<file path="config.mk">
export PLATFORM = ihp-sg13g2
export DESIGN_NAME = orientation_sequencer
export DESIGN_NICKNAME = d
export VERILOG_FILES = /design/src/rtl/orientation_sequencer.sv
export SDC_FILE = /design/constraint.sdc
export NUM_CORES = 1
export LEC_CHECK = 0
export BUFFER_PORTS_ARGS = -buffer_cell sg13g2_buf_1
export CORE_MARGIN = 22
export CORE_UTILIZATION = 45
export CTS_BUF_LIST = sg13g2_buf_8
export CTS_CLUSTER_SIZE = 4
export DETAILED_ROUTE_END_ITERATION = 7
export HOLD_SLACK_MARGIN = 0.1
export PLACE_DENSITY = 0.66
export REMOVE_ABC_BUFFERS = 1
export SLEW_MARGIN = 25
export SYNTH_ARGS = -nofsm -noshare
export SYNTH_HDL_FRONTEND = slang
export SYNTH_SLANG_ARGS = --single-unit
export TNS_END_PERCENT = 10
</file>
<file path="constraint.sdc">
create_clock -name clock -period 1.7 [get_ports clock]
set_input_delay 0 -clock clock [delete_from_list [all_inputs] [get_ports clock]]
set_output_delay 0 -clock clock [all_outputs]
set_load 0.05 [all_outputs]
</file>
<file path="src/rtl/orientation_sequencer.sv">
// orientation_sequencer: takes two location fixes with a straight move in between,
// then hands them to orientation_math and latches its result.
module orientation_sequencer #(
    parameter int MOVE_CYCLES    = 25000000,
    parameter int MATH_CYCLES    = 4,
    parameter int TIMEOUT_CYCLES = 50000000,
    parameter int MAX_RETRIES    = 2
) (
    input  logic        clock,
    input  logic        reset,
    input  logic        start,
    input  logic        loc_valid,
    input  logic [11:0] loc_r_theta,
    input  logic [3:0]  math_orientation,
    output logic        loc_request,
    output logic        move_forward,
    output logic [11:0] math_orig,
    output logic [11:0] math_final,
    output logic [3:0]  orientation,
    output logic        done,
    output logic        busy,
    output logic        error
);
    localparam int MAX_MT = MOVE_CYCLES > MATH_CYCLES ? MOVE_CYCLES : MATH_CYCLES;
    localparam int MAX_C  = MAX_MT > TIMEOUT_CYCLES ? MAX_MT : TIMEOUT_CYCLES;
    localparam int CW     = $clog2(MAX_C + 1);
    localparam int RW     = $clog2(MAX_RETRIES + 2);

    typedef enum logic [2:0] {IDLE, REQ1, WAIT1, MOVE, REQ2, WAIT2, MATH, FINISH} state_t;

    state_t        state, state_n;
    logic [CW-1:0] cnt;
    logic [RW-1:0] retry, retry_n;
    logic          err_n, good;

    assign good         = loc_valid && loc_r_theta[7:0] != 8'd0 && loc_r_theta[11:8] inside {[4'd1:4'd6]};
    assign loc_request  = state == REQ1 || state == REQ2;
    assign move_forward = state == MOVE;
    assign busy         = state != IDLE;

    always_comb begin
        state_n = state;
        retry_n = retry;
        err_n   = error;
        case (state)
            IDLE: if (start) begin
                state_n = REQ1;
                retry_n = '0;
                err_n   = 1'b0;
            end
            REQ1: state_n = WAIT1;
            REQ2: state_n = WAIT2;
            WAIT1, WAIT2: if (loc_valid) begin
                if (good) begin
                    state_n = state == WAIT1 ? MOVE : MATH;
                    retry_n = state == WAIT1 ? '0 : retry;
                end else if (retry == RW'(MAX_RETRIES)) begin
                    state_n = IDLE;
                    err_n   = 1'b1;
                end else begin
                    state_n = state == WAIT1 ? REQ1 : REQ2;
                    retry_n = retry + 1'b1;
                end
            end else if (cnt == CW'(TIMEOUT_CYCLES - 1)) begin
                state_n = IDLE;
                err_n   = 1'b1;
            end
            MOVE:   state_n = cnt == CW'(MOVE_CYCLES - 1) ? REQ2 : MOVE;
            MATH:   state_n = cnt == CW'(MATH_CYCLES - 1) ? FINISH : MATH;
            FINISH: state_n = IDLE;
            default: state_n = IDLE;
        endcase
    end

    // cnt restarts on every state change and never runs while idle
    always_ff @(posedge clock) begin
        if (reset) begin
            state       <= IDLE;
            cnt         <= '0;
            retry       <= '0;
            error       <= 1'b0;
            done        <= 1'b0;
            orientation <= '0;
            math_orig   <= '0;
            math_final  <= '0;
        end else begin
            state <= state_n;
            cnt   <= (state_n != state || state == IDLE) ? '0 : cnt + 1'b1;
            retry <= retry_n;
            error <= err_n;
            done  <= state == FINISH;
            if (state == FINISH) orientation <= math_orientation;
            if (state == WAIT1 && good) math_orig <= loc_r_theta;
            if (state == WAIT2 && good) math_final <= loc_r_theta;
        end
    end
endmodule

</file>
<file path="ihp-sg13g2_excerpts/config.mk">
# Some lines of ihp-sg13g2/config.mk
# A value set with ?= is a default, which the design's own settings replace.
export DONT_USE_CELLS += \
sg13g2_lgcp_1 \
sg13g2_sighold \
sg13g2_slgcp_1 \
sg13g2_dfrbp_2
export IO_PLACER_V ?= Metal2
export IO_PLACER_H ?= Metal3
export CORE_MARGIN ?= 17.5
export PLACE_DENSITY ?= 0.65
export MIN_ROUTING_LAYER    ?= Metal2
export MAX_ROUTING_LAYER    ?= Metal5
</file>
<file path="ihp-sg13g2_excerpts/tech.lef">
# Some lines of ihp-sg13g2/lef/sg13g2_tech.lef
LAYER Metal1
  TYPE ROUTING ;
  DIRECTION HORIZONTAL ;
  PITCH 0.42 ;
  WIDTH 0.16 ;
END Metal1
LAYER Metal2
  TYPE ROUTING ;
  DIRECTION VERTICAL ;
  PITCH 0.48 ;
  WIDTH 0.20 ;
END Metal2
LAYER Metal3
  TYPE ROUTING ;
  DIRECTION HORIZONTAL ;
  PITCH 0.42 ;
  WIDTH 0.20 ;
END Metal3
LAYER Metal4
  TYPE ROUTING ;
  DIRECTION VERTICAL ;
  PITCH 0.48 ;
  WIDTH 0.20 ;
END Metal4
LAYER Metal5
  TYPE ROUTING ;
  DIRECTION HORIZONTAL ;
  PITCH 0.42 ;
  WIDTH 0.20 ;
END Metal5
# Some lines of ihp-sg13g2/lef/sg13g2_stdcell.lef
SITE CoreSite
  CLASS CORE ;
  SIZE 0.48 BY 3.78 ;
END CoreSite
</file>
<file path="ihp-sg13g2_excerpts/setRC.tcl">
# Some lines of ihp-sg13g2/setRC.tcl
# kohm/um and pF/um, for estimates until the routed wires are extracted.
set_layer_rc -layer Metal2 -resistance 2.53519E-03 -capacitance 1.69121E-04
set_layer_rc -layer Metal3 -resistance 1.54329E-03 -capacitance 1.82832E-04
set_layer_rc -layer Metal4 -resistance 6.31424E-04 -capacitance 1.66454E-04
set_layer_rc -layer Metal5 -resistance 6.84051E-04 -capacitance 8.57431E-05
set_wire_rc -signal -resistance 2.07259E-03 -capacitance 1.73072E-04
set_wire_rc -clock -resistance 2.48603E-03 -capacitance 1.44812E-04
</file>
<file path="ihp-sg13g2_excerpts/cells.lib">
/* Parts of the Liberty data used for synthesis and timing (excerpt, values as in the source). It
   holds, for a selection of cell families, the type with the most instances after synthesis of the
   first run. It also covers part of the worst setup path after layout of the first run. Delay
   tables are given for some arcs of that path. Everything else is left out. */
/* ihp-sg13g2/lib/sg13g2_stdcell_typ_1p20V_25C.lib */
library (sg13g2_stdcell_typ_1p20V_25C) {
  delay_model : table_lookup;
  capacitive_load_unit (1,pf);
  leakage_power_unit : "1pW";
  time_unit : "1ns";
  voltage_unit : "1V";
  nom_temperature : 25;
  nom_voltage : 1.2;
  operating_conditions (sg13g2_stdcell_typ_1p20V_25C) {
    process : 1;
    temperature : 25;
    voltage : 1.2;
  }
  lu_table_template (TIMING_DELAY_7x7ds1) {
    variable_1 : input_net_transition;
    variable_2 : total_output_net_capacitance;
  }
  cell (sg13g2_a21oi_1) {
    area : 9.072;
    cell_leakage_power : 114.477;
    pin (Y) {
      direction : "output";
      function : "!((A1*A2)+B1)";
    }
    pin (A1) {
      direction : "input";
      capacitance : 0.00301392;
      rise_capacitance : 0.00298592;
      fall_capacitance : 0.00304192;
    }
    pin (A2) {
      direction : "input";
      capacitance : 0.00304949;
      rise_capacitance : 0.00309582;
      fall_capacitance : 0.00300316;
    }
    pin (B1) {
      direction : "input";
      capacitance : 0.00287829;
      rise_capacitance : 0.0029488;
      fall_capacitance : 0.00280779;
    }
  }
  cell (sg13g2_dfrbpq_1) {
    area : 48.9888;
    cell_leakage_power : 510.516;
    pin (Q) {
      direction : "output";
      function : "IQ";
    }
    pin (CLK) {
      direction : "input";
      capacitance : 0.00276968;
      rise_capacitance : 0.00296935;
      fall_capacitance : 0.00253673;
    }
    pin (D) {
      direction : "input";
      capacitance : 0.00141962;
      rise_capacitance : 0.00140953;
      fall_capacitance : 0.00142972;
    }
    pin (RESET_B) {
      direction : "input";
      capacitance : 0.00508666;
      rise_capacitance : 0.00509659;
      fall_capacitance : 0.00507838;
    }
    ff (IQ,IQN) {
      clear : "RESET_B'";
      clocked_on : "CLK";
      next_state : "D";
    }
  }
  cell (sg13g2_nand2_1) {
    area : 7.2576;
    cell_leakage_power : 81.2456;
    pin (Y) {
      direction : "output";
      function : "!(A*B)";
    }
    pin (A) {
      direction : "input";
      capacitance : 0.00288593;
      rise_capacitance : 0.00292764;
      fall_capacitance : 0.00284422;
    }
    pin (B) {
      direction : "input";
      capacitance : 0.00297812;
      rise_capacitance : 0.00309603;
      fall_capacitance : 0.0028602;
    }
  }
  cell (sg13g2_nor4_1) {
    area : 10.8864;
    cell_leakage_power : 99.7618;
    pin (Y) {
      direction : "output";
      function : "!(A+B+C+D)";
      timing () {
        related_pin : "D";
        timing_sense : negative_unate;
        timing_type : combinational;
        cell_rise (TIMING_DELAY_7x7ds1) {
          index_1 ("0.0186, 0.0966, 0.174, 0.3294, 0.6408, 1.263, 2.5074");
          index_2 ("0.001, 0.0234, 0.039, 0.0648, 0.108, 0.18, 0.3");
          values ( \
            "0.0712824, 0.340684, 0.524092, 0.827121, 1.33399, 2.17858, 3.58569", \
            "0.0957404, 0.36616, 0.550425, 0.854404, 1.36177, 2.2068, 3.61504", \
            "0.114737, 0.393262, 0.577371, 0.881373, 1.38924, 2.23396, 3.64324", \
            "0.142229, 0.450934, 0.636209, 0.939482, 1.44672, 2.29249, 3.70033", \
            "0.181979, 0.553765, 0.752806, 1.06226, 1.56895, 2.41377, 3.82111", \
            "0.239627, 0.705366, 0.941185, 1.28362, 1.81035, 2.65385, 4.05714", \
            "0.326447, 0.919395, 1.21411, 1.62979, 2.23262, 3.13332, 4.55137" \
          );
        }
      }
    }
    pin (A) {
      direction : "input";
      capacitance : 0.00298675;
      rise_capacitance : 0.0029524;
      fall_capacitance : 0.00302109;
    }
    pin (B) {
      direction : "input";
      capacitance : 0.003003;
      rise_capacitance : 0.00299387;
      fall_capacitance : 0.00301212;
    }
    pin (C) {
      direction : "input";
      capacitance : 0.00297233;
      rise_capacitance : 0.00298617;
      fall_capacitance : 0.00295848;
    }
    pin (D) {
      direction : "input";
      capacitance : 0.00283259;
      rise_capacitance : 0.00292446;
      fall_capacitance : 0.00274073;
    }
  }
  cell (sg13g2_xnor2_1) {
    area : 14.5152;
    cell_leakage_power : 194.767;
    pin (Y) {
      direction : "output";
      function : "!(A^B)";
      timing () {
        related_pin : "B";
        timing_sense : non_unate;
        timing_type : combinational;
        cell_fall (TIMING_DELAY_7x7ds1) {
          index_1 ("0.0186, 0.0966, 0.174, 0.3294, 0.6408, 1.263, 2.5074");
          index_2 ("0.001, 0.0234, 0.039, 0.0648, 0.108, 0.18, 0.3");
          values ( \
            "0.0417193, 0.137047, 0.201079, 0.306714, 0.483506, 0.778165, 1.26886", \
            "0.0675306, 0.173567, 0.238452, 0.344595, 0.521668, 0.816716, 1.30723", \
            "0.0833229, 0.204682, 0.272579, 0.380088, 0.557519, 0.852631, 1.3439", \
            "0.103702, 0.256029, 0.332223, 0.44697, 0.62826, 0.924057, 1.41522", \
            "0.127592, 0.335639, 0.429565, 0.561897, 0.759877, 1.06631, 1.56026", \
            "0.154377, 0.452272, 0.576103, 0.743953, 0.978479, 1.3217, 1.84264", \
            "0.190643, 0.607598, 0.784516, 1.01205, 1.31491, 1.73413, 2.3301" \
          );
        }
      }
    }
    pin (A) {
      direction : "input";
      capacitance : 0.00562179;
      rise_capacitance : 0.00565498;
      fall_capacitance : 0.0055886;
    }
    pin (B) {
      direction : "input";
      capacitance : 0.00508831;
      rise_capacitance : 0.00510961;
      fall_capacitance : 0.00506701;
    }
  }
}
</file>
# After elaboration in Yosys (flattened, before gate mapping)
# Index checks and enable logic that the tools add are counted.
[op_classes] mul=0 shifts=0 div_mod_pow=0 bitwise_logic=0 muxes=22 reduce_logical=15 eq_ne=19 n_lt_le_gt_ge=2 addsub=2
[ops] cell="26-bit by 1-bit adder with 26-bit output (second input constant)" count=1
[ops] cell="26-bit by 2-bit == test with 1-bit output (second input constant)" count=1
[ops] cell="26-bit by 25-bit == test with 1-bit output (second input constant)" count=1
[ops] cell="26-bit == test (second input constant)" count=1
[ops] cell="3-bit 2-to-1 mux" count=8
[ops] cell="3-bit one-hot mux with 7 select lines" count=1
[ops] cell="3-bit != test (second input constant)" count=5
[ops] cell="3-bit == test (second input constant)" count=4
[ops] cell="2-bit 2-to-1 mux" count=5
[ops] cell="5-bit AND reduction" count=2
[ops] cell="8-bit nonzero test" count=1
[ops] cell="3-bit by 2-bit == test with 1-bit output (second input constant)" count=2
[ops] cell="1-bit 2-to-1 mux" count=6
[ops] cell="1-bit logical AND" count=5
[ops] cell="4-bit by 1-bit >= comparator with 1-bit output (second input constant)" count=1
[ops] cell="4-bit by 3-bit <= comparator with 1-bit output (second input constant)" count=1
[ops] cell="2-bit != test (second input constant)" count=2
[ops] cell="2-bit one-hot mux with 2 select lines" count=1
[ops] cell="2-bit OR reduction" count=2
[ops] cell="3-bit by 1-bit == test with 1-bit output (second input constant)" count=1
[ops] cell="3-bit logical NOT" count=1
[ops] cell="3-bit != test" count=1
[ops] cell="3-bit nonzero test" count=1
[ops] cell="2-bit by 1-bit adder with 2-bit output (second input constant)" count=1
[ops] cell="other kinds (4)" count=5
[totals] mem_bits_ro=0 register_bits=61 output_inout_bits=33 wordCells=68 latchBits=0 memories=0 ram_bits=0 input_bits=20

# Depth between registers and ports, before layout
# Gate-level depths: netlist of the first run.
[depth] depth_word=9 depth_mapped=9 depth_no_buf=5

# Least setup slack after synthesis of the first run
# Ideal clock, no wire load.
[synth_path] path_type="reg2reg" startpoint="reg cnt[20]" endpoint="reg cnt[0]" path_slack_ps=379 stages_incl_launch_ff=8 t_arrival_ps=1197 path_buffers=2 setup_time_ps=124 required_time_ps=1576 path_cell_list="dfrbpq_1 nand4_1 nor4_2 a21oi_2 a221oi_1 buf_4 buf_8 nor4_2"
[synth_via] elab_chain_cells=7
[synth_rtl] item="from (decl)" line="32" text="logic [CW-1:0] cnt;"
[synth_rtl] item="from (signal assigned)" line="88" text="cnt <= (state_n != state || state == IDLE) ? '0 : cnt + 1'b1;"
[synth_rtl] item="26-bit == test" line="64" text="end else if (cnt == CW'(TIMEOUT_CYCLES - 1)) begin"
[synth_rtl] item="3-bit 2-to-1 mux" line="64"
[synth_rtl] item="3-bit 2-to-1 mux" line="53" text="WAIT1, WAIT2: if (loc_valid) begin"
[synth_rtl] item="3-bit one-hot mux with 7 select lines (*)" line="45" text="case (state)"
[synth_rtl] item="3-bit != test (*)" line="88"
[synth_rtl] item="1-bit logical OR (*)" line="88"
[synth_rtl] item="2-bit OR reduction (no line) (*)"
# Every way passes the cells marked *; elsewhere a longest branch is shown, timed or not.
# A chain may end at the register's enable or synchronous reset.

# Worst setup path after layout of the first run
[layout_path] startpoint="reg cnt[0]" endpoint="reg cnt[22]"
[layout_via] elab_chain_cells=7
[layout_rtl] item="26-bit == test" line="64"
[layout_rtl] item="3-bit 2-to-1 mux" line="64"
[layout_rtl] item="3-bit 2-to-1 mux" line="53"
[layout_rtl] item="3-bit one-hot mux with 7 select lines" line="45"
[layout_rtl] item="3-bit != test" line="88"
[layout_rtl] item="1-bit logical OR" line="88"
[layout_rtl] item="2-bit OR reduction (no line)"
# Several ways; a longest one is shown, not always the timed one.

# Use of the excerpt's cells after synthesis of the first run
[synth_cells_by_type] lib_cell="dfrbpq_1" count=61 area_um2=2988.3
[synth_cells_by_type] lib_cell="nand2_1" count=44 area_um2=319.3
[synth_cells_by_type] lib_cell="nor4_1" count=37 area_um2=402.8
[synth_cells_by_type] lib_cell="a21oi_1" count=21 area_um2=190.5
[synth_cells_by_type] lib_cell="xnor2_1" count=17 area_um2=246.8
[synth_cells_by_type] lib_cell="other types (32)" count=167 area_um2=1877.8
[synth_cells_by_type] lib_cell="all cells" count=347 area_um2=6025.5

# Cell delays on the worst setup path of the routed design of the first run
# Loads are pin plus wire capacitance. Wire resistance can move a delay away from a plain table lookup.
[layout_launch] path_type="reg2reg" launch_clock_arrival_ns=0.2211
[layout_path_arcs] lib_cell="dfrbpq_1" arc="CLK->Q" edge_in_out="rise->rise" input_wire_delay_ns=0.0000 input_slew_ns=0.0265 fanout=6 output_load_pF=0.0296 arc_delay_ns=0.2423
[layout_path_arcs] lib_cell="nand4_1" arc="A->Y" edge_in_out="rise->fall" input_wire_delay_ns=0.0002 input_slew_ns=0.1255 fanout=3 output_load_pF=0.0175 arc_delay_ns=0.2314
[layout_path_arcs] lib_cell="buf_2" arc="A->X" edge_in_out="fall->fall" input_wire_delay_ns=0.0003 input_slew_ns=0.2263 fanout=8 output_load_pF=0.0444 arc_delay_ns=0.1946
[layout_path_arcs] lib_cell="or4_1" arc="A->X" edge_in_out="fall->fall" input_wire_delay_ns=0.0010 input_slew_ns=0.0849 fanout=7 output_load_pF=0.0339 arc_delay_ns=0.3230
[layout_path_arcs] lib_cell="nor4_1" arc="B->Y" edge_in_out="fall->rise" input_wire_delay_ns=0.0008 input_slew_ns=0.1350 fanout=1 output_load_pF=0.0088 arc_delay_ns=0.2383
[layout_path_arcs] lib_cell="xnor2_1" arc="B->Y" edge_in_out="rise->fall" input_wire_delay_ns=0.0001 input_slew_ns=0.2159 fanout=1 output_load_pF=0.0043 arc_delay_ns=0.1080
[layout_path_arcs] lib_cell="nor4_1" arc="D->Y" edge_in_out="fall->rise" input_wire_delay_ns=0.0000 input_slew_ns=0.0569 fanout=1 output_load_pF=0.0040 arc_delay_ns=0.1198
[layout_capture] t_arrival_ns=1.6811 required_time_ns=1.7728 path_slack_ns=0.0917

==> impl_metrics.yaml, run 1 <==
global_routing:
  grt_max_degree: 17
  track_usage: 0.06665
  grt_pass1_vias: 3024
  antenna_found_initial: 0
  grt_pass1_wl_mm: 19.25
  gr-total-overflow: 0
critical_path:
  cp_max_fo: 8
  rrSetupSlack_ps: 90
  crit_arrival_ps: 1680
  cp-end-kind: "flip-flop"
  cp_common_cell: "nor4_1"
  worstPathRequired_ps: 1770
  path_cells: "nand4_1 > buf_2 > or4_1 > nor4_1 > xnor2_1 > nor4_1"
  critPathSlowestCell: "or4_1"
  cp_slowest_stage_delay_ps: 320
  critical_path.startpoint_type: "flip-flop"
  worstSetupPathType: "reg2reg"
clocking:
  clockBufferDepth: 2
  cts.sinks: 61
  root_buffer: "buf_8"
  clock_latency_ps: 220
  cts.clk_slew.worst_paths_ps: 30
  cts-buffers-inserted: 17
  h-tree-depth: 4
  cts_tree: "done"
sta:
  holdWs_ps: 203.1
  tightest_slew_ps: 380.8
  drv_slew: 0
  setup_violations: 0
  rsz0062_at_grt: "no"
  layout_min_cycle_time_ps: 1608
  fin_crit_sh: 0.9461
  tns_ps: 0
  drv_fanout: 1
  hold_violations: 0
  timing.final.ws_setup_ps: 91.69
  max_slew_margin: 0.8481
  fmax_mhz: 621.8
  finClkSkew_ps: 1.607
synthesis:
  synth_compound_area_frac: 0.06292
  synth_top_area_share: 0.4959
  syn_avg_cell_area_um2: 17.36
  yosysSeqAreaShare: 0.4959
  synth_commonest_cells: "61 x dfrbpq_1, 44 x nand2_1, 37 x nor4_1, 21 x a21oi_1, 19 x nand3_1"
  synth_comb_area_leader: "simple AND/OR/NAND/NOR gates"
  synth_xor_area_frac: 0.06022
  synth-simple-area-share: 0.2930
  yosys-top-cells-area: "dfrbpq_1 50%, nor4_1 6.7%, nand2_1 5.3%, xnor2_1 4.1%, mux2_1 3.3%"
  synth_warnings: 1
  synthFlopType: "dfrbpq_1"
  muxShareOfSynthArea: 0.03312
  postSynthCellCount: 347
  ys_types: 37
  yosysTopAreaCell: "dfrbpq_1"
  ys_ff_latch: 61
  synth_area_um2: 6026
  yosysMostFrequentCell: "dfrbpq_1"
floorplanning:
  tap_cells: 0
  start_util: 0.4612
  fp.dieArea_um2: 25510
  die_h_um: 159.7
  die_w_um: 159.7
  pin_count: 53
  core-area_um2: 13060
  row_count: 30
place:
  placed_area_um2: 6887
  dp.cells: 479
  hpwl_mm: 9.180
  gp_congestion: 0.5307
  dpl_worst_slack_ps: 87.29
  numPortBuffers: 52
drt:
  dr_total_vias: 2918
  wl_per_cell_um: 23.08
  drt_wl_total_mm: 12.00
  dr.pass1.iters: 4
  viasPerCell: 5.612
  ant_nets: 0
  drc: 0
  drt_iter0_drc: 171
pwr:
  power.share.clock: 0.335
  swShare: 0.1728
  power_leakage_nw: 367.7
  seqPwrFrac: 0.587
  internal_power_mw: 2.795
  combPwrFrac: 0.078
  switchingPower_mw: 0.5839
  p_total_mw: 3.379
  peakVddDrop_v: 0.008151
  power_density_nw_per_um2: 442.3
final_layout:
  layout.nets: 539
  stdcell_count: 520
  n_antenna_cell: 0
  final_layout_size_suffix_gt1_frac: 0.06731
  final_util: 0.5849
  final_cell_area_um2: 7640
  area_growth_syn_to_layout_pct: 26.80
min_path:
  hold_path.class: "in2reg"
job:
  drv_cap: 0
run_status:
  status: "complete, but fails checks"
  failed_checks: "max-fanout violations"
-- flip-flops by register name, summed over array words and instances (netlist names) --
signal	cells
orientation	4
math_final	12
done	1
error	1
retry	2
state	3
math_orig	12
cnt	26
-- power groups by stage --
stage / Sequential [mW] / Clock (mW) / Combinational, mW
floorplan: 2.01 / 0 / 0.122
global placement: 2.00 / 0 / 0.229
detailed placement: 2.00 / 0 / 0.229
CTS: 1.98 / 1.15 / 0.254
global route: 1.99 / 1.21 / 0.289
finish: 1.98 / 1.13 / 0.263
-- final timing paths --
path / from / endpoint / cells after the start
hold reg to reg: math_orig[11] / math_orig[11] / 1
setup / recovery: cnt[0] / cnt[22] / 6
setup reg to reg: cnt[0] / cnt[22] / 6
hold / removal: loc_valid / error / 4
-- logic make-up after synthesis --
logic type | after synthesis
AND/OR/NAND/NOR | 178
flip-flops | 61
AO/OA/AOI/OAI | 38
buffers and inverters | 33
XOR/XNOR | 25
multiplexers | 11
other | 1
-- repair_timing --
action                     4_1_cts  5_1_grt
setup endpoints to repair        0       20
hold buffers                    17        0
hold endpoints to repair        31        0
setup buffers                    0        4
resized for setup                0        2
-- placed cells by master (no fill, tap or decap) --
| cell type | Yosys | routed |
|---|---|---|
| buf_4 | 4 | 1 |
| dlygate4sd3_1 | 0 | 17 |
| and4_1 | 5 | 5 |
| nand2_1 | 44 | 44 |
| buf_8 | 4 | 17 |
| mux2_1 | 11 | 11 |
| or2_1 | 3 | 3 |
| tiehi | 1 | 61 |
| a221oi_1 | 3 | 3 |
| or3_1 | 1 | 1 |
| nor3_1 | 7 | 7 |
| o21ai_1 | 8 | 8 |
| nand4_1 | 9 | 9 |
| nor2_1 | 11 | 11 |
| xor2_1 | 8 | 8 |
| nor2b_1 | 2 | 2 |
| or2_2 | 1 | 1 |
| buf_2 | 5 | 4 |
| or4_1 | 4 | 4 |
| buf_1 | 8 | 92 |
| nor3_2 | 1 | 1 |
| a21oi_1 | 21 | 21 |
| inv_2 | 1 | 1 |
| or4_2 | 1 | 1 |
| nor4_1 | 37 | 35 |
| and2_1 | 17 | 17 |
| xnor2_1 | 17 | 17 |
| dfrbpq_1 | 61 | 61 |
| nand3b_1 | 2 | 2 |
| a22oi_1 | 3 | 3 |
| nor4_2 | 5 | 7 |
| nand3_1 | 19 | 19 |
| and3_1 | 6 | 6 |
| a21o_1 | 2 | 2 |
| or3_2 | 1 | 1 |
| a21oi_2 | 1 | 1 |
| inv_1 | 11 | 14 |
| nand2b_1 | 2 | 2 |
-- final cells by class --
| cell class | instances | area, µm² |
|---|---|---|
| clock inverters | 3 | 16.33 |
| inverters | 12 | 67.13 |
| flip-flops and latches | 61 | 2988 |
| multi-input cells | 252 | 2729 |
| repair buffers | 114 | 996.1 |
| clock buffers | 17 | 401.0 |
| fillers | 726 | 5423 |
| tie cells | 61 | 442.7 |
-- layer usage --
metal | wire, µm | global-route usage
Metal5 | 0 | 0
Metal3 | 4976 | 0.09678
Metal4 | 522 | 0.005512
Metal2 | 6500 | 0.1744
-- critical path: cells and delay by family, from the launching register on --
family                    cells  cell delay [ps]
and+or+nand+nor               4              910
DFF                           1              240
buffers and inverters         1              190
xor gates and xnor gates      1              110
(Power assumes the default switching activity.)
==> inputs of run 2 (changes only) <==
- CORE_ASPECT_RATIO: unset -> 1.4
==> run 2 against run 1 <==
Against the previous run:
- the flow still finishes with violations (max-fanout violations)
- die area is 0.57% higher
- first-iteration DRC count grew 18%
- combinational power is essentially flat
- fmax is 1.0% lower
- global-route usage is 0.052 points lower
- critical endpoint unchanged
==> impl_metrics.yaml, run 2 (synthesis results as in run 1) <==
run_status:
  status: "complete, but fails checks"
  failed_checks: "max-fanout violations"
critical_path:
  cp_slowest_stage_delay_ps: 320
  cp_common_cell: "nor4_1"
  crit_arrival_ps: 1700
  critPathSlowestCell: "or4_1"
  cp_max_fo: 8
  rrSetupSlack_ps: 80
  critical_path.startpoint_type: "flip-flop"
  critPathTopFamily: "simple AND/OR/NAND/NOR gates"
  crit_start: "cnt[0]"
  path_cells: "nand4_1 > buf_1 > or4_1 > nor4_1 > xnor2_1 > nor4_1"
  path_buf_inv: 1
  r2r-start: "cnt[0]"
  worstPathRequired_ps: 1780
  worstSetupPathType: "reg2reg"
  cp-end-kind: "flip-flop"
pwr:
  power_density_nw_per_um2: 444.0
  p_total_mw: 3.384
  peakVddDrop_v: 0.003761
  power_leakage_nw: 389.7
job:
  drv_cap: 0
floorplanning:
  die_h_um: 180.9
  start_util: 0.4544
  tap_cells: 0
  row_count: 36
  fp.dieArea_um2: 25650
  pin_count: 53
  core-area_um2: 13260
  die_w_um: 141.8
clocking:
  clock_latency_ps: 230
  cts_tree: "done"
  cts.clk_slew.worst_paths_ps: 30
  clockBufferDepth: 2
  h-tree-depth: 4
  root_buffer: "buf_8"
  cts-buffers-inserted: 17
  cts.sinks: 61
sta:
  fmax_mhz: 615.5
  fin_crit_sh: 0.9556
  finClkSkew_ps: 4.555
  hold_violations: 0
  setup_violations: 0
  drv_slew: 0
  max_slew_margin: 0.8813
  tightest_slew_ps: 297.5
  drv_fanout: 1
  rsz0062_at_grt: "yes"
  layout_min_cycle_time_ps: 1625
final_layout:
  final_util: 0.5748
  area_growth_syn_to_layout_pct: 26.50
  regMostFlops: "cnt"
  final_layout_size_suffix_gt1_frac: 0.06433
  stdcell_count: 513
  final_cell_area_um2: 7622
  largest_register_ff_count: 26
  n_antenna_cell: 0
  layout.nets: 532
  reg.largest.list: "cnt: 26 flops, math_final: 12 flops, math_orig: 12 flops"
  final_common_cell: "buf_1"
  mostFrequentLayoutCells: "80 x buf_1, 61 x dfrbpq_1, 61 x tiehi"
place:
  gp_congestion: 0.4960
  placed_area_um2: 6811
  numPortBuffers: 52
  dp.cells: 469
  hpwl_mm: 8.905
drt:
  drt_iter0_drc: 202
  drc: 0
  dr.pass1.iters: 5
  ant_nets: 0
  drt_wl_total_mm: 11.70
  viasPerCell: 5.700
  wl_per_cell_um: 22.81
  dr_total_vias: 2924
min_path:
  min-delay-start: "loc_valid"
  hold_path.class: "in2reg"
global_routing:
  grt_max_degree: 17
  grt_pass1_vias: 2936
  grt_pass1_wl_mm: 18.79
  antenna_found_initial: 0
  gr-total-overflow: 0
  track_usage: 0.06613
run 2: power by group:
group | total [mW] | internal [mW] | switching [mW]
Sequential | 1.98 | 1.97 | 0.0100
Clock | 1.14 | 0.730 | 0.412
Combinational | 0.260 | 0.0889 | 0.171
Total | 3.38 | 2.79 | 0.593
run 2: repair_timing:
action                                  CTS  global route
endpoints found under the hold margin    30             0
endpoints found under the setup margin    0            25
hold buffers                             22             0
gates resized for setup                   0             1
setup buffers                             0             2
run 2: layout make-up:
cell class	instances	area, µm²
inverter	12	67.13
timing repair buffer	107	999.7
tie	61	442.7
fill	718	5637
sequential	61	2988
clock buffer	17	401.0
multi-input combinational	252	2707
clock inverter	3	16.33
run 2: final timing paths:
check                                 endpoint  cells after the start
worst max-delay path                   cnt[22]                      6
worst min-delay path                  retry[0]                      3
worst max register to register         cnt[22]                      6
worst min register to register  math_final[11]                      1
run 2: layer usage:
metal	wire length, µm	vias up	track usage
Metal3	4667	51	0.09144
Metal4	257	0	0
Metal2	6779	1313	0.1833
Metal5	0	-	0
Metal1	-	1560	-
run 2: metrics by stage:
stage               hold WS, ps  TNS (ps)  setup WS (ps)
finish                    118.5         0          75.40
global route              117.1    -19.11         -19.11
CTS                       108.3         0          5.398
detailed placement        175.1         0          27.03
global placement          167.4         0          104.4
floorplan                 52.72    -12320         -476.0
run 2: worst min-delay path, cell delays in order:
cell and delay [ps]:
buf_1 130, and2_1 120, a221oi_1 50
==> inputs of run 3 (changes only) <==
- clock period: 1.7 -> 1.6 ns (I/O delays scaled with it)
==> run 3 against run 2 <==
Against the previous run:
- the flow still finishes with violations (max-fanout violations)
- combinational power rose by 15%
- sequential share of layout area fell by 0.67 points
- fmax rose by 4.7%
- wire length rose by 3.5%
- count of clock-buffer cells in the layout did not move
- worst hold slack improved by 24 ps
- first-iteration DRC count rose by 37%
- die area did not move
- design area rose by 1.7%
- critical path type unchanged
- critical endpoint is now cnt[8]
- highest routed layer unchanged
==> impl_metrics.yaml, run 3 (synthesis results as in run 1) <==
run_status:
  status: "complete, but fails checks"
  failed_checks: "max-fanout violations"
sta:
  drv_slew: 0
  setup_violations: 0
  finClkSkew_ps: 7.369
  hold_violations: 0
  tns_ps: 0
  max_slew_margin: 0.8714
  layout_min_cycle_time_ps: 1552
  fmax_mhz: 644.5
  timing.final.ws_setup_ps: 48.35
  drv_fanout: 1
  holdWs_ps: 142.6
  fin_crit_sh: 0.9698
  tightest_slew_ps: 322.4
final_layout:
  final_common_cell: "buf_1"
  regArea_um2: 2988
  multi_input_area_um2: 2743
  final_cell_area_um2: 7755
  largest_register_ff_count: 26
  stdcell_count: 517
  final_util: 0.5848
  regMostFlops: "cnt"
  final_layout_size_suffix_gt1_frac: 0.08704
  fillers: 712
  mostFrequentLayoutCells: "77 x buf_1, 61 x dfrbpq_1, 61 x tiehi"
  reg.largest.list: "cnt: 26 flops, math_final: 12 flops, math_orig: 12 flops"
  n_antenna_cell: 0
  area_growth_syn_to_layout_pct: 28.70
  layout.nets: 536
place:
  numPortBuffers: 52
  dp.cells: 472
  hpwl_mm: 9.238
  gp_congestion: 0.4941
  dpl_worst_slack_ps: 36.41
  placed_area_um2: 6920
drt:
  drt_wl_total_mm: 12.12
  ant_nets: 0
  drt_iter0_drc: 277
  drc: 0
  wl_per_cell_um: 23.44
  dr_total_vias: 2991
  viasPerCell: 5.785
  dr.pass1.iters: 4
pwr:
  internal_power_mw: 2.983
  switchingPower_mw: 0.6214
  peakVddDrop_v: 0.004577
  power.share.clock: 0.333
  combPwrFrac: 0.083
  seqPwrFrac: 0.584
  power_density_nw_per_um2: 464.8
  p_total_mw: 3.605
  swShare: 0.1724
  power_leakage_nw: 382.6
critical_path:
  crit_arrival_ps: 1650
  cp-end-kind: "flip-flop"
  critical_path.startpoint_type: "flip-flop"
  cp_max_fo: 8
  worstPathRequired_ps: 1700
  reg2reg_depth: 6
  worstSetupPathType: "reg2reg"
global_routing:
  busiest_layer: "Metal2"
  gr-total-overflow: 0
  grt_pass1_vias: 2925
  antenna_found_initial: 0
  metal4_usage: 0.003573
  metal2_usage: 0.1840
  grt_max_degree: 17
  grt_pass1_wl_mm: 18.91
  grtUsagemetal3: 0.08865
  track_usage: 0.06629
clocking:
  clock_latency_ps: 230
  cts.sinks: 61
  clockBufferDepth: 2
  cts.clk_slew.worst_paths_ps: 30
  cts-buffers-inserted: 17
  cts_tree: "done"
  root_buffer: "buf_8"
  h-tree-depth: 4
min_path:
  hold_path_depth: 3
  hold_path.class: "in2reg"
floorplanning:
  die_h_um: 180.9
  core-area_um2: 13260
  pin_count: 53
  start_util: 0.4544
  fp.dieArea_um2: 25650
  row_count: 36
  tap_cells: 0
  die_w_um: 141.8
job:
  drv_cap: 0
run 3: changes by cell type in the layout (fill, tap and decap cells not counted), sizes merged:
cell	previous run	this run
buf	102	107
dlygate4sd3	22	21
run 3: worst max-delay path, cell delays in order (launching register included):
cell	delay (ps)
dfrbpq_1	260
or4_1	240
nor4_1	230
a21oi_2	130
nor3_2	300
buf_4	220
nor4_1	50
run 3: repair_timing:
item / in CTS / in global routing
endpoints found under the setup margin: 0 / 28
gates resized for setup: 0 / 6
setup buffers: 0 / 4
hold buffers: 21 / 0
endpoints found under the hold margin: 29 / 0
run 3: layout make-up:
| cell class | instances | share of cell area |
|---|---|---|
| Tie cell | 61 | 0.05709 |
| Multi-Input combinational cell | 252 | 0.3538 |
| Clock inverter | 3 | 0.002106 |
| Clock buffer | 17 | 0.05171 |
| Inverter | 12 | 0.008657 |
| Timing Repair Buffer | 111 | 0.1413 |
| Sequential cell | 61 | 0.3854 |
run 3: path summary, 6_finish.rpt:
| path | start | to | slack, ps |
|---|---|---|---|
| worst max register to register | cnt[16] | cnt[8] | 50 |
| worst min-delay path | loc_valid | retry[0] | 140 |
| worst max-delay path | cnt[16] | cnt[8] | 50 |
| worst min register to register | math_final[11] | math_final[11] | 270 |
run 3: routing by layer:
layer,vias up,wire (µm)
Metal5,-,0
Metal4,0,798
Metal3,87,4585
Metal2,1336,6733
Metal1,1568,-
run 3: power groups by stage:
stage / logic, mW / registers [mW] / clock network (mW)
2_1_floorplan: 0.130 / 2.14 / 0
3_3_place_gp: 0.269 / 2.12 / 0
3_5_place_dp: 0.268 / 2.12 / 0
4_1_cts: 0.295 / 2.10 / 1.23
5_1_grt: 0.329 / 2.11 / 1.29
6_report: 0.299 / 2.11 / 1.20
